`src/rtl/sop_eval_pkg.sv`:
```
// rtl/sop_eval_pkg.sv - shared state encoding and width helpers for the SOP error evaluator
package sop_eval_pkg;

    typedef enum logic [1:0] {
        IDLE  = 2'd0,
        SWEEP = 2'd1,
        DRAIN = 2'd2,
        DONE  = 2'd3
    } state_t;

    // Width of the error sum: (2^n_out-1)*2^n_in always fits in n_out+n_in bits.
    function automatic int sum_width(input int n_in, input int n_out);
        return n_in + n_out;
    endfunction

    // Width of the over-threshold counter: must hold the full count 2^n_in.
    function automatic int cnt_width(input int n_in);
        return n_in + 1;
    endfunction

endpackage

```
`src/rtl/sop_abs_diff.sv`:
```
// rtl/sop_abs_diff.sv - combinational absolute difference of two unsigned words
module sop_abs_diff #(
    parameter int W = 3
) (
    input  logic [W-1:0] a,
    input  logic [W-1:0] b,
    output logic [W-1:0] y
);

    // Subtract the smaller from the larger so the result never underflows.
    always_comb begin
        y = '0;
        if (a >= b) begin
            y = a - b;
        end else begin
            y = b - a;
        end
    end

endmodule

```
`src/rtl/sop_error_evaluator.sv`:
```
// rtl/sop_error_evaluator.sv - exhaustive sweep comparing exact and approximate SOP circuits
module sop_error_evaluator
    import sop_eval_pkg::*;
#(
    parameter int N_IN  = 4,
    parameter int N_OUT = 3,
    parameter int ET    = 3
) (
    input  logic                                clk,
    input  logic                                rst_n,
    input  logic                                start,
    output logic [N_IN-1:0]                     vec,
    input  logic [N_OUT-1:0]                    exact_out,
    input  logic [N_OUT-1:0]                    approx_out,
    output logic                                busy,
    output logic                                done,
    output logic [N_OUT-1:0]                    max_err,
    output logic [sum_width(N_IN, N_OUT)-1:0]   sum_err,
    output logic [cnt_width(N_IN)-1:0]          over_cnt,
    output logic                                pass
);

    localparam int              SUM_W    = sum_width(N_IN, N_OUT);
    localparam int              CNT_W    = cnt_width(N_IN);
    localparam logic [N_IN-1:0] VEC_LAST = '1;
    localparam logic [31:0]     ET_W     = 32'(ET);

    state_t           state_q;
    state_t           state_d;
    logic             armed_q;
    logic             valid_q;
    logic [N_OUT-1:0] diff_c;
    logic [N_OUT-1:0] diff_q;

    sop_abs_diff #(
        .W (N_OUT)
    ) u_abs_diff (
        .a (exact_out),
        .b (approx_out),
        .y (diff_c)
    );

    // State register.
    always_ff @(posedge clk or negedge rst_n) begin
        if (!rst_n) begin
            state_q <= IDLE;
        end else begin
            state_q <= state_d;
        end
    end

    // Next-state and status decode; start only matters in IDLE.
    always_comb begin
        state_d = state_q;
        busy    = 1'b0;
        done    = 1'b0;
        case (state_q)
            IDLE: begin
                if (start) begin
                    state_d = SWEEP;
                end
            end
            SWEEP: begin
                busy = 1'b1;
                if (armed_q && (vec == VEC_LAST)) begin
                    state_d = DRAIN;
                end
            end
            DRAIN: begin
                busy    = 1'b1;
                state_d = DONE;
            end
            DONE: begin
                done    = 1'b1;
                state_d = IDLE;
            end
            default: begin
                state_d = IDLE;
            end
        endcase
    end

    // Stimulus counter, stage-1 difference register and stage-2 accumulators.
    // The first SWEEP cycle only arms the pipeline so vec=0 gets a full
    // settling cycle like every later vector.
    always_ff @(posedge clk or negedge rst_n) begin
        if (!rst_n) begin
            vec      <= '0;
            armed_q  <= 1'b0;
            valid_q  <= 1'b0;
            diff_q   <= '0;
            max_err  <= '0;
            sum_err  <= '0;
            over_cnt <= '0;
        end else begin
            if (valid_q) begin
                if (diff_q > max_err) begin
                    max_err <= diff_q;
                end
                sum_err <= sum_err + SUM_W'(diff_q);
                if (32'(diff_q) > ET_W) begin
                    over_cnt <= over_cnt + CNT_W'(1);
                end
            end
            case (state_q)
                IDLE: begin
                    if (start) begin
                        vec      <= '0;
                        armed_q  <= 1'b0;
                        valid_q  <= 1'b0;
                        diff_q   <= '0;
                        max_err  <= '0;
                        sum_err  <= '0;
                        over_cnt <= '0;
                    end
                end
                SWEEP: begin
                    if (!armed_q) begin
                        armed_q <= 1'b1;
                    end else begin
                        diff_q  <= diff_c;
                        valid_q <= 1'b1;
                        if (vec != VEC_LAST) begin
                            vec <= vec + 1'b1;
                        end
                    end
                end
                DRAIN: begin
                    valid_q <= 1'b0;
                end
                default: begin
                end
            endcase
        end
    end

    // Verdict follows the worst-case error directly.
    always_comb begin
        pass = (32'(max_err) <= ET_W);
    end

endmodule

```
`config.mk`:
```
export PLATFORM = ihp-sg13g2
export DESIGN_NAME = sop_error_evaluator
export DESIGN_NICKNAME = d
export VERILOG_FILES = /design/src/rtl/sop_eval_pkg.sv /design/src/rtl/sop_abs_diff.sv /design/src/rtl/sop_error_evaluator.sv
export SDC_FILE = /design/constraint.sdc
export NUM_CORES = 1
export LEC_CHECK = 0
export BUFFER_PORTS_ARGS = -buffer_cell sg13g2_buf_2
export CAP_MARGIN = 20
export CORE_MARGIN = 24
export CORE_UTILIZATION = 38
export CTS_CLUSTER_DIAMETER = 40
export DETAILED_ROUTE_END_ITERATION = 10
export MAX_ROUTING_LAYER = Metal4
export PLACE_DENSITY = 0.71
export REMOVE_ABC_BUFFERS = 1
export SLEW_MARGIN = 20
export SYNTH_ARGS = -nofsm -noshare
export SYNTH_HDL_FRONTEND = slang
export SYNTH_HIERARCHICAL = 1
export SYNTH_SLANG_ARGS = --single-unit
```
`constraint.sdc`:
```
create_clock -name clk -period 1.55 [get_ports clk]
set_clock_uncertainty 0.15 [all_clocks]
set_input_delay 0.3875 -clock clk [delete_from_list [all_inputs] [get_ports clk]]
set_output_delay 0.3875 -clock clk [all_outputs]
set_load 0.01 [all_outputs]
```
# Word level (Yosys, flattened, before mapping)
# Cells that the tools add are included.
dict set report word_totals {
  reg_bits 26
  input_bits 9
  out_inout_bits 22
  word_cells 64
}
dict set report op_classes {
  order_cmp 4
  eq_ne 9
  n_reduce_logical 10
  n_addsub 5
  n_mux 28
}
# op n
set op_table {}
lappend op_table {{3-bit two-way mux} 7}
lappend op_table {{7-bit two-way mux} 3}
lappend op_table {{5-bit two-way mux} 4}
lappend op_table {{4-bit two-way mux} 3}
lappend op_table {{2-bit != test, second input constant} 4}
lappend op_table {{2-bit case mux with 4 select lines} 1}
lappend op_table {{4-bit case mux with 2 select lines} 1}
lappend op_table {{7-bit by 3-bit adder with 7-bit output} 1}
lappend op_table {{3-bit case mux with 2 select lines} 1}
lappend op_table {{3-bit AND reduction} 2}
lappend op_table {{3-bit subtractor} 2}
lappend op_table {{5-bit by 1-bit adder with 5-bit output, second input constant} 1}
lappend op_table {{4-bit by 1-bit adder with 4-bit output, second input constant} 1}
lappend op_table {{2-bit == test, second input constant} 2}
lappend op_table {{4-bit == test, second input constant} 1}
lappend op_table {{1-bit two-way mux} 4}
lappend op_table {{2-bit two-way mux} 2}
lappend op_table {{4-bit != test, second input constant} 1}
lappend op_table {{2-bit AND reduction} 2}
lappend op_table {{4-bit AND reduction} 1}
lappend op_table {{3-bit >= comparator} 1}
lappend op_table {{3-bit by 2-bit > comparator with 1-bit output, second input constant} 1}
lappend op_table {{3-bit > comparator} 1}
lappend op_table {{3-bit by 2-bit less-or-equal comparator with 1-bit output, second input constant} 1}
lappend op_table {{8 further kinds} 8}

# Depth between registers and ports, before layout
# Gate-level depths: netlist (run 1).
dict set report logic_depth {
  word_depth 5
  mapped_depth 8
  depth_no_buf 8
}

# Cells and area by module
# Netlist (run 1), hierarchy kept.
# mod cells_each area_per_inst_um2 instances
set modules_own_cells {}
lappend modules_own_cells {sop_error_evaluator 143 2369.3 1}
lappend modules_own_cells {sop_abs_diff 21 234.1 1}

# Worst setup path after synthesis (run 1)
# Ideal clock, no wire load.
dict set report synth_path {
  path_kind {input to register}
  startpoint {in exact_out[0]}
  endpoint {reg diff_q[1]}
  setup_ns 0.118
  arrival_time_ns 1.017
  path_slack_ns 0.265
  stages 8
  path_buffers 0
  cell_sequence {nor2b_2 mux2_1 a21oi_1 mux2_1 a22oi_1 inv_1 a22oi_1 inv_1}
}
dict set report synth_via {
  elab_chain_len 4
}
# element line
set synth_lines {}
lappend synth_lines {{from (decl)} sop_error_evaluator.sv:13} ;# input logic [N_OUT-1:0] exact_out,
lappend synth_lines {{3-bit subtractor (tied with other cells)} sop_abs_diff.sv:16} ;# y = b - a;
lappend synth_lines {{3-bit two-way mux *} sop_abs_diff.sv:13} ;# if (a >= b) begin
lappend synth_lines {{net diff_c[1]} sop_error_evaluator.sv:32} ;# logic [N_OUT-1:0] diff_c;
lappend synth_lines {{3-bit two-way mux *} sop_error_evaluator.sv:118} ;# if (!armed_q) begin
lappend synth_lines {{3-bit case mux with 2 select lines *} sop_error_evaluator.sv:105} ;# case (state_q)
lappend synth_lines {{to (signal assigned)} sop_error_evaluator.sv:121} ;# diff_q <= diff_c;
lappend synth_lines {{to (decl)} sop_error_evaluator.sv:33} ;# logic [N_OUT-1:0] diff_q;
# Mark *: on every way through the listed nets, which the timed path passes. The rest lies on a longest branch. The select of a mux whose other input is x is not followed.
# A chain may end at the register's enable or synchronous reset.

# Worst setup path in the final report (run 1)
dict set report layout_path {
  startpoint {reg state_q[0]}
  endpoint {out busy}
}
dict set report layout_via {
  elab_chain_len 3
}
# element line
set layout_lines {}
lappend layout_lines {{from (decl)} sop_error_evaluator.sv:28} ;# state_t state_q;
lappend layout_lines {{from (signal assigned)} sop_error_evaluator.sv:48} ;# state_q <= state_d;
lappend layout_lines {{2-bit by 1-bit == test with 1-bit output or 2-bit == test (tied branches)} sop_error_evaluator.sv:57} ;# case (state_q)
lappend layout_lines {{2-bit OR reduction (no line) *} -}
lappend layout_lines {{1-bit two-way mux *} sop_error_evaluator.sv:57}
lappend layout_lines {{to (decl)} sop_error_evaluator.sv:15} ;# output logic busy,
# Mark *: on every way between the ends. The rest lies on a longest branch, timed or not.

==> results of run 1 <==
state kept, by name, summed over array words and instances, names as in the netlist:
| name | count |
|---|---|
| armed_q | 1 |
| diff_q | 3 |
| max_err | 3 |
| over_cnt | 5 |
| state_q | 2 |
| sum_err | 7 |
| valid_q | 1 |
| vec | 4 |
kinds of logic (layout without fill, tap and decap cells):
group / count (synthesis) / after routing / synth area share, %
AO/OA/AOI/OAI: 33 / 33 / 13.3
multiplexers: 7 / 7 / 4.88
flip-flops: 26 / 26 / 48.9
AND/OR/NAND/NOR: 62 / 62 / 20.5
XOR/XNOR: 13 / 13 / 7.25
buffers and inverters: 23 / 65 / 5.16
layout by cell type, fill, tap and decap left out, drive strengths merged, types with 7 or more instances in the layout:
master	synthesis	routed
a22oi	9	9
buf	3	43
dfrbpq	26	26
inv	20	22
mux2	7	7
nand2	12	12
nor2	21	21
nor2b	10	10
o21ai	11	11
xnor2	9	9
stage by stage:
| stage | cell area, um2 | std cells | power [mW] | hold WS (ns) |
|---|---|---|---|---|
| 2_1_floorplan | 2580 | 161 | 2.04 | 0.155 |
| 3_3_place_gp | 2910 | 199 | 2.36 | 0.151 |
| 3_5_place_dp | 2910 | 199 | 2.39 | 0.151 |
| 4_1_cts | 2990 | 206 | 2.65 | 0.167 |
| 5_1_grt | 2990 | 206 | 2.81 | 0.191 |
| 6_report | 2990 | 206 | 2.62 | 0.167 |
power by group through the flow:
stage / registers [mW] / clock network [mW] / logic (mW)
floorplan: 1.49 / 0 / 0.550
detailed placement: 1.49 / 0 / 0.901
global placement: 1.48 / 0 / 0.883
global route: 1.51 / 0.294 / 1.01
CTS: 1.48 / 0.275 / 0.904
finish: 1.47 / 0.268 / 0.888
routing by layer:
layer / vias to the layer above / global-route usage (%) / share of wire, %
Metal1: 656 / - / -
Metal2: 542 / 8.01 / 48
Metal3: 12 / 6.88 / 51
Metal4: 0 / 0 / 0.80
Metal5: - / - / 0
worst max path at each step:
stage / endpoint / slack (ns) / cells after the start / start
after floorplan: diff_q[1]$_DFFE_PN0P_ / 0.26 / 8 / exact_out[0]
after global placement: diff_q[1]$_DFFE_PN0P_ / 0.15 / 9 / exact_out[0]
after detailed placement: diff_q[1]$_DFFE_PN0P_ / 0.13 / 9 / exact_out[0]
after CTS: busy / 0.13 / 4 / state_q[0]$_DFFE_PN0P_
after global routing: busy / 0.03 / 4 / state_q[0]$_DFFE_PN0P_
final: busy / 0.13 / 4 / state_q[0]$_DFFE_PN0P_
cell type report:
class / count / area (um2) / share of cell area, %
clock buffer: 5 / 72.6 / 2.43
clock inverter: 2 / 10.9 / 0.364
inverter: 20 / 109 / 3.64
multi-input combinational: 115 / 1200 / 40.0
sequential: 26 / 1270 / 42.6
timing repair buffer: 38 / 330 / 11.0
critical path: stages, from the launching register on:
cell	delay (ns)
sg13g2_dfrbpq_1	0.26
sg13g2_inv_1	0.11
sg13g2_nor2_1	0.13
sg13g2_nand2b_1	0.10
sg13g2_buf_2	0.09
==> impl_metrics.json, run 1 <==
{
  "grt-ovfl-total": 0,
  "layout-area-overhead-vs-synth_pct": 14.9,
  "critPathLaunchType": "flip-flop",
  "cts-root-buf": "sg13g2_buf_4",
  "hold_start": "vec[3]$_DFFE_PN0P_",
  "dr.first_iter.drc_count": 76,
  "htree_levels": 2,
  "route.detailed.wl_per_inst_um": 21.7,
  "vdd.ir_drop.worst_mv": 5.38,
  "grt_start_max_net_pins": 9,
  "detailroute.wirelength.metal3_um": 2290,
  "port-buffer-count": 30,
  "r2r_depth": 5,
  "num-fill-cells": 399,
  "utilization_pct": 45.7,
  "grtUsageTotal_pct": 5.14,
  "reg_to_reg_critical_path_startpoint": "vec[2]$_DFFE_PN0P_",
  "dr_total_vias": 1210,
  "layout_setup_ws_ns": 0.134,
  "synth_area_leaders": "sg13g2_dfrbpq_1 (49%), sg13g2_nor2_1 (5.6%), sg13g2_xnor2_1 (5.0%), sg13g2_mux2_1 (4.9%), sg13g2_inv_1 (4.2%)",
  "route.detailed.vias_per_inst": 5.87,
  "critical_path_class": "reg2out",
  "worst_r2r_endpoint": "vec[2]$_DFFE_PN0P_",
  "postCtsSetupBuffers": 0,
  "rsz0062_at_grt": "false",
  "count_of_cells_along_the_worst_hold_path": 2,
  "synth.cell_area_um2": 2600,
  "taps": 0,
  "commonest_cells_post_synth": "sg13g2_dfrbpq_1 (26), sg13g2_inv_1 (20), sg13g2_nor2_1 (20)",
  "cts_buffer_count": 5,
  "synth_seq_area_share_pct": 48.9,
  "io_pins": 31,
  "drtAntennaViolNets": 0,
  "critPathMaxFanout": 7,
  "p_comb_share_pct": 33.8,
  "wl_metal2_um": 2150,
  "post-dp-hpwl_um": 3510,
  "fin_tns_setup_ns": 0,
  "antenna-diode-count": 0,
  "route.detailed.drc": 0,
  "metal4_wirelength_um": 36,
  "grt_pass1_vias": 1295,
  "clkSlewWorstSetupHoldPaths_ns": 0.05,
  "final_hold_vios": 0,
  "final_slew_violations": 0,
  "placementRows": 21,
  "p_leak_nw": 235,
  "yosys_register_bits": 26,
  "crit_arrival_ns": 0.88,
  "final.period_utilization_pct": 91.4,
  "synth-main-ff-cell": "sg13g2_dfrbpq_1",
  "drtPass1Iterations": 4,
  "floorplan.die.height_um": 131,
  "finish.net_count": 215,
  "globalplace.congestion": 0.617,
  "floorplan.core_area_um2": 6550,
  "internal_power_mw": 1.85,
  "power-per-cell-area_nw_per_um2": 877,
  "share_seq_of_total_power_pct": 55.9,
  "postRouteWirelength_um": 4480,
  "p_switching_mw": 0.769,
  "floorplan.die_area_um2": 17100,
  "max_cap_viol_count": 0,
  "regToRegSetupSlack_ns": 0.34,
  "worstHoldPathType": "reg2reg",
  "first_pass_grt_wire_length_um": 7390,
  "numClockSinks": 26,
  "p_clk_share_pct": 10.2,
  "worst_pin_slew_ns": 0.342,
  "post_cts_resized": 0,
  "cts_tree": "done",
  "initial_core_util_pct": 39.7,
  "pins_over_their_fanout_limit": 0,
  "synthDominantCellAreaShare_pct": 48.9,
  "p_sw_share_pct": 29.3,
  "syn_area_per_cell_um2": 15.9,
  "worst_skew_pair.late_latency_ns": 0.20,
  "initial_antenna_violation_count": 0,
  "holdPathEnd": "vec[3]$_DFFE_PN0P_",
  "die-width_um": 131,
  "cts-root-to-sink-buffers": 2,
  "setup_viol_count_final": 0,
  "worst_ep_required_time_ns": 1.01,
  "mapped_cells": 164,
  "critical_path.endpoint_type": "output port",
  "share_of_cells_above_drive_strength_1_pct": 19.4,
  "cell_taking_the_most_area_after_synthesis": "sg13g2_dfrbpq_1",
  "post-route-min-period_ns": 1.42,
  "max_clock_freq_ghz": 0.706,
  "ctsHoldBuffers": 0,
  "place_worst_setup_slack_ns": 0.131,
  "status": "completed",
  "slew_headroom_pct": 86.4,
  "synth_cell_type_count": 24,
  "synth.most_common_cell": "sg13g2_dfrbpq_1",
  "synth.yosys.warnings": 4
}
(Power assumes the default switching activity.)
==> inputs of run 2 (changes only) <==
--- a/config.mk
+++ b/config.mk
@@ -12,7 +12,7 @@
 export CTS_CLUSTER_DIAMETER = 40
 export DETAILED_ROUTE_END_ITERATION = 10
 export MAX_ROUTING_LAYER = Metal4
-export PLACE_DENSITY = 0.71
+export PLACE_DENSITY_LB_ADDON = 0.15
 export REMOVE_ABC_BUFFERS = 1
 export SLEW_MARGIN = 20
 export SYNTH_ARGS = -nofsm -noshare
==> run 2 against run 1 <==
Against the previous run: register-to-register slack is essentially flat; die area is the same; flip-flop and latch count is the same; power grew 0.13%; global-route usage grew 0.44 points; non-clock buffer count is the same; first-iteration DRC count shrank 29%; wire length grew 8.6%; sequential power is essentially flat; cell area is the same; sequential share of layout area is the same; combinational power grew 0.5%; critical endpoint unchanged.
==> impl_metrics.json, run 2 (same netlist as run 1, synthesis figures left out) <==
{
  "initial_core_util_pct": 39.7,
  "drtAntennaViolNets": 0,
  "max_clock_freq_ghz": 0.720,
  "critical_path.endpoint_type": "output port",
  "status": "completed",
  "finish.net_count": 215,
  "critPathMaxFanout": 6,
  "crit_arrival_ns": 0.85,
  "metal4_wirelength_um": 44,
  "worst_r2r_endpoint": "sum_err[5]$_DFF_PN0_",
  "layout-area-overhead-vs-synth_pct": 14.9,
  "grt-ovfl-total": 0,
  "setup_viol_count_final": 0,
  "max_flop_register": "sum_err",
  "taps": 0,
  "dr.first_iter.drc_count": 54,
  "floorplan.die_area_um2": 17100,
  "final-seq-area_um2": 1270,
  "first_pass_grt_wire_length_um": 7790,
  "cts_tree": "done",
  "slew_headroom_pct": 86.4,
  "worst_ep_required_time_ns": 1.01,
  "ctsHoldBuffers": 0,
  "wl_metal2_um": 2780,
  "share_of_cells_above_drive_strength_1_pct": 19.4,
  "area_after_dpl_um2": 2910,
  "route.detailed.vias_per_inst": 5.93,
  "critical_path_class": "reg2out",
  "final_hold_vios": 0,
  "route.detailed.wl_per_inst_um": 23.6,
  "reg_to_reg_critical_path_startpoint": "diff_q[0]$_DFFE_PN0P_",
  "holdPathEnd": "vec[3]$_DFFE_PN0P_",
  "p_leak_nw": 233,
  "most-common-layout-cells": "sg13g2_buf_2 (30), sg13g2_dfrbpq_1 (26), sg13g2_inv_1 (22), sg13g2_nor2_1 (20), sg13g2_nand2_1 (12)",
  "crit_path_max_incr_delay_ns": 0.24,
  "worst_skew_pair.late_latency_ns": 0.20,
  "detailroute.wirelength.metal3_um": 2040,
  "cts-root-buf": "sg13g2_buf_4",
  "worst_pin_slew_ns": 0.342,
  "globalplace.congestion": 0.591,
  "layout_commonest_cell": "sg13g2_buf_2",
  "pins_over_their_fanout_limit": 0,
  "power-per-cell-area_nw_per_um2": 878,
  "cts-root-to-sink-buffers": 2,
  "placementRows": 21,
  "grtUsageTotal_pct": 5.58,
  "postRouteWirelength_um": 4860,
  "critical-path-slowest-cell": "sg13g2_dfrbpq_1",
  "port-buffer-count": 30,
  "count_of_cells_along_the_worst_hold_path": 2,
  "layout_setup_ws_ns": 0.162,
  "drtPass1Iterations": 4,
  "largest_register_ffs": 7,
  "floorplan.die.height_um": 131,
  "regToRegSetupSlack_ns": 0.33,
  "initial_antenna_violation_count": 0,
  "crit_path_cell_trace": "inv_1, nor2_1, nand2b_1, buf_2",
  "multi_input_area_um2": 1200,
  "post-route-min-period_ns": 1.39,
  "cts_buffer_count": 5,
  "antenna-diode-count": 0,
  "io_pins": 31,
  "hold_start": "vec[3]$_DFFE_PN0P_",
  "clkSlewWorstSetupHoldPaths_ns": 0.05,
  "num-fill-cells": 409,
  "grt_start_max_net_pins": 9,
  "numClockSinks": 26,
  "fin_tns_setup_ns": 0,
  "max_cap_viol_count": 0,
  "final_slew_violations": 0,
  "vdd.ir_drop.worst_mv": 4.65,
  "die-width_um": 131,
  "route.detailed.drc": 0,
  "utilization_pct": 45.7,
  "r2r_depth": 5,
  "largestRegisters": "sum_err: 7 flops, over_cnt: 5 flops, vec: 4 flops",
  "critPathLaunchType": "flip-flop",
  "post-layout-total-power_mw": 2.63,
  "htree_levels": 2,
  "place_worst_setup_slack_ns": 0.101,
  "worstHoldPathType": "reg2reg",
  "postCtsSetupBuffers": 0,
  "post_cts_resized": 0,
  "grt_pass1_vias": 1266,
  "floorplan.core_area_um2": 6550,
  "dr_total_vias": 1222,
  "finish.instance_area_um2": 2990,
  "rsz0062_at_grt": "false",
  "post-dp-hpwl_um": 3710,
  "final.period_utilization_pct": 89.6
}
[run 2: where the power goes]
group          internal [mW]  switching [mW]
sequential              1.28           0.189
clock                  0.123           0.142
combinational          0.449           0.443
[run 2: cell type report]
type                            instances  share of cell area (%)
Inverter                               20                    3.64
Timing Repair Buffer                   38                    11.0
Multi-Input combinational cell        115                    40.0
Sequential cell                        26                    42.6
Clock buffer                            5                    2.43
Clock inverter                          2                   0.364
[run 2: layer usage]
| metal | global-route usage, % | vias to the layer above | share of wire [%] |
|---|---|---|---|
| Metal5 | - | - | 0 |
| Metal4 | 0 | 0 | 0.90 |
| Metal3 | 6.19 | 18 | 42 |
| Metal2 | 10.4 | 548 | 57 |
| Metal1 | - | 656 | - |
[run 2: critical path: cells and delay by family (launching register included)]
kind	cells	cell delay (ns)
simple gates	2	0.23
flops	1	0.24
buf+inv	2	0.18
[run 2: worst max-delay path by stage]
stage                            endpoint  cells after the start              startpoint
floorplan           diff_q[1]$_DFFE_PN0P_                      8            exact_out[0]
global placement    diff_q[1]$_DFFE_PN0P_                      9            exact_out[0]
detailed placement  diff_q[1]$_DFFE_PN0P_                      9            exact_out[0]
CTS                                  busy                      4  state_q[0]$_DFFE_PN0P_
global route                         busy                      4  state_q[0]$_DFFE_PN0P_
finish                               busy                      4  state_q[0]$_DFFE_PN0P_
[run 2: metrics by stage]
stage / cells / hold WS (ns)
3_3_place_gp: 199 / 0.151
6_report: 206 / 0.167
5_1_grt: 206 / 0.194
3_5_place_dp: 199 / 0.156
4_1_cts: 206 / 0.171
2_1_floorplan: 161 / 0.155
==> inputs of run 3 (changes only) <==
--- a/config.mk
+++ b/config.mk
@@ -5,6 +5,7 @@
 export SDC_FILE = /design/constraint.sdc
 export NUM_CORES = 1
 export LEC_CHECK = 0
+export ABC_AREA = 1
 export BUFFER_PORTS_ARGS = -buffer_cell sg13g2_buf_2
 export CAP_MARGIN = 20
 export CORE_MARGIN = 24
==> run 3 against run 2 <==
Against the previous run: worst hold slack got worse by 0.0041 ns; power fell by 9.9%; die area down 1.1%; core utilization shrank 0.60 points; wire length rose by 1.0%; cell area is 1.9% lower; synthesized cell count up 7.3%; sequential power is 7% lower; critical path depth shrank 2; sequential share of layout area grew 0.82 points; largest power group unchanged.
==> impl_metrics.json, run 3 <==
{
  "synth_area_leaders": "sg13g2_dfrbpq_1 (50%), sg13g2_nand2_1 (6.8%), sg13g2_inv_1 (6.4%), sg13g2_a21oi_1 (4.6%), sg13g2_o21ai_1 (4.6%)",
  "route.detailed.wl_per_inst_um": 22.5,
  "critical_path.startpoint": "state_q[0]$_DFFE_PN0P_",
  "worst_skew_pair.late_latency_ns": 0.20,
  "first_pass_grt_wire_length_um": 7980,
  "p_leak_nw": 232,
  "setup_viol_count_final": 0,
  "synth_comb_area_leader": "simple AND/OR/NAND/NOR gates",
  "initial_antenna_violation_count": 0,
  "synth-main-ff-cell": "sg13g2_dfrbpq_1",
  "cell_taking_the_most_area_after_synthesis": "sg13g2_dfrbpq_1",
  "synth.yosys.warnings": 4,
  "final_slew_violations": 0,
  "final_hold_vios": 0,
  "commonest_cells_post_synth": "sg13g2_inv_1 (30), sg13g2_dfrbpq_1 (26), sg13g2_nand2_1 (24)",
  "status": "completed",
  "pins_over_their_fanout_limit": 0,
  "crit_path_cell_trace": "xor2_1, buf_2",
  "critPathMaxFanout": 8,
  "cts-root-to-sink-buffers": 2,
  "crit_arrival_ns": 0.80,
  "critical-path-slowest-cell": "sg13g2_dfrbpq_1",
  "dr_total_vias": 1262,
  "wl_metal2_um": 2590,
  "ctsHoldBuffers": 0,
  "yosys_register_bits": 26,
  "grt-ovfl-total": 0,
  "mapped_cells": 176,
  "drtPass1Iterations": 4,
  "slew_headroom_pct": 91.4,
  "max_clock_freq_ghz": 0.750,
  "floorplan.die_area_um2": 16900,
  "num-fill-cells": 419,
  "worst_r2r_endpoint": "sum_err[6]$_DFF_PN0_",
  "finish.net_count": 227,
  "syn_area_per_cell_um2": 14.5,
  "yosys.area_share.xor_xnor_pct": 1.13,
  "power-per-cell-area_nw_per_um2": 806,
  "metal4_wirelength_um": 77,
  "final.period_utilization_pct": 86.1,
  "regToRegSetupSlack_ns": 0.23,
  "cts-root-buf": "sg13g2_buf_4",
  "postCtsSetupBuffers": 0,
  "taps": 0,
  "port-buffer-count": 30,
  "critical_path_class": "reg2out",
  "timing.critical_path.to": "busy",
  "worst_pin_slew_ns": 0.216,
  "synth_seq_area_share_pct": 49.8,
  "crit_path_max_incr_delay_ns": 0.30,
  "placementRows": 21,
  "globalplace.congestion": 0.609,
  "postRouteWirelength_um": 4910,
  "rsz0062_at_grt": "false",
  "post_cts_resized": 0,
  "synth.cell_area_um2": 2560,
  "htree_levels": 2,
  "vdd.ir_drop.worst_mv": 4.86,
  "die-width_um": 130,
  "detailroute.wirelength.metal3_um": 2250,
  "worstHoldPathType": "reg2reg",
  "r2r_depth": 7,
  "fin_tns_setup_ns": 0,
  "most-common-layout-cells": "sg13g2_inv_1 (32), sg13g2_buf_2 (30), sg13g2_dfrbpq_1 (26), sg13g2_nand2_1 (24), sg13g2_nor2_1 (14)",
  "dr.first_iter.drc_count": 96,
  "synth_compound_area_share_pct": 12.8,
  "initial_core_util_pct": 39.3,
  "floorplan.die.height_um": 130,
  "grt_pass1_vias": 1320,
  "share_of_cells_above_drive_strength_1_pct": 25.2,
  "critPathLaunchType": "flip-flop",
  "cts_tree": "done",
  "synth_mux_area_share_pct": 0,
  "synth.most_common_cell": "sg13g2_inv_1",
  "max_flop_register": "sum_err",
  "floorplan.core_area_um2": 6520,
  "max_cap_viol_count": 0,
  "grtUsageTotal_pct": 5.82,
  "largestRegisters": "sum_err: 7 flops, over_cnt: 5 flops, vec: 4 flops",
  "antenna-diode-count": 0,
  "cp_num_cells": 2,
  "drtAntennaViolNets": 0,
  "route.detailed.vias_per_inst": 5.79,
  "largest_register_ffs": 7,
  "io_pins": 31,
  "synth_cell_type_count": 25,
  "critical_path.top_delay_family": "flip-flops",
  "worst_ep_required_time_ns": 1.01,
  "cp_num_buf_inv": 1,
  "layout-area-overhead-vs-synth_pct": 14.7,
  "clkSlewWorstSetupHoldPaths_ns": 0.05,
  "synth-simple-area-share_pct": 28.2,
  "critical_path.endpoint_type": "output port",
  "grt_start_max_net_pins": 9,
  "post-dp-hpwl_um": 3970,
  "synthDominantCellAreaShare_pct": 49.8,
  "route.top_layer_used": "Metal4",
  "post-route-min-period_ns": 1.33,
  "layout_commonest_cell": "sg13g2_inv_1",
  "cts_buffer_count": 5,
  "route.detailed.drc": 0,
  "reg_to_reg_critical_path_startpoint": "diff_q[1]$_DFFE_PN0P_",
  "utilization_pct": 45.1,
  "numClockSinks": 26
}
-- run 3: area by class of cell --
cell class                 count  area [um2]  share of cell area (%)
clock buffer                   5        72.6                    2.47
clock inverter                 2        10.9                   0.371
inverter                      32         178                    6.06
multi-input combinational    116        1080                    36.7
sequential                    26        1270                    43.4
timing repair buffer          37         323                    11.0
-- run 3: report_power, final --
| part | total [mW] | switching, mW | internal [mW] |
|---|---|---|---|
| Clock | 0.275 | 0.151 | 0.123 |
| Combinational | 0.733 | 0.430 | 0.303 |
| Sequential | 1.36 | 0.140 | 1.22 |
-- run 3: cell families after synthesis --
| logic type | Yosys count |
|---|---|
| AO/OA/AOI/OAI | 33 |
| flip-flops | 26 |
| buffers and inverters | 34 |
| XOR/XNOR | 2 |
| AND/OR/NAND/NOR | 81 |
-- run 3: through the flow --
step           std cells  total power [mW]  setup slack [ns]  area, um2  hold WS (ns)
6_report             218              2.37             0.216       2940         0.163
5_1_grt              218              2.54             0.126       2940         0.187
4_1_cts              218              2.39             0.203       2940         0.164
3_5_place_dp         211              2.12             0.115       2850         0.150
3_3_place_gp         211              2.10             0.153       2850         0.142
2_1_floorplan        174              1.82             0.297       2530         0.131
-- run 3: per-layer routing --
metal	GRT usage, %	vias to the layer above
Metal5	-	-
Metal4	0	0
Metal3	6.88	28
Metal2	10.3	561
Metal1	-	673
-- run 3: tightest hold or removal path, delay by kind of cell, from the launching register on --
family | cells | cell delay (ns)
compound gates | 1 | 0.05
flops | 1 | 0.19
simple gates | 1 | 0.04
-- run 3: worst min path at each step --
| stage | startpoint | to | cells after the start |
|---|---|---|---|
| after floorplan | armed_q$_DFFE_PN0P_ | armed_q$_DFFE_PN0P_ | 2 |
| after global placement | armed_q$_DFFE_PN0P_ | armed_q$_DFFE_PN0P_ | 2 |
| after detailed placement | max_err[0]$_DFF_PN0_ | max_err[0]$_DFF_PN0_ | 2 |
| after CTS | max_err[0]$_DFF_PN0_ | max_err[0]$_DFF_PN0_ | 2 |
| after global routing | armed_q$_DFFE_PN0P_ | armed_q$_DFFE_PN0P_ | 2 |
| final | over_cnt[0]$_DFF_PN0_ | over_cnt[0]$_DFF_PN0_ | 2 |
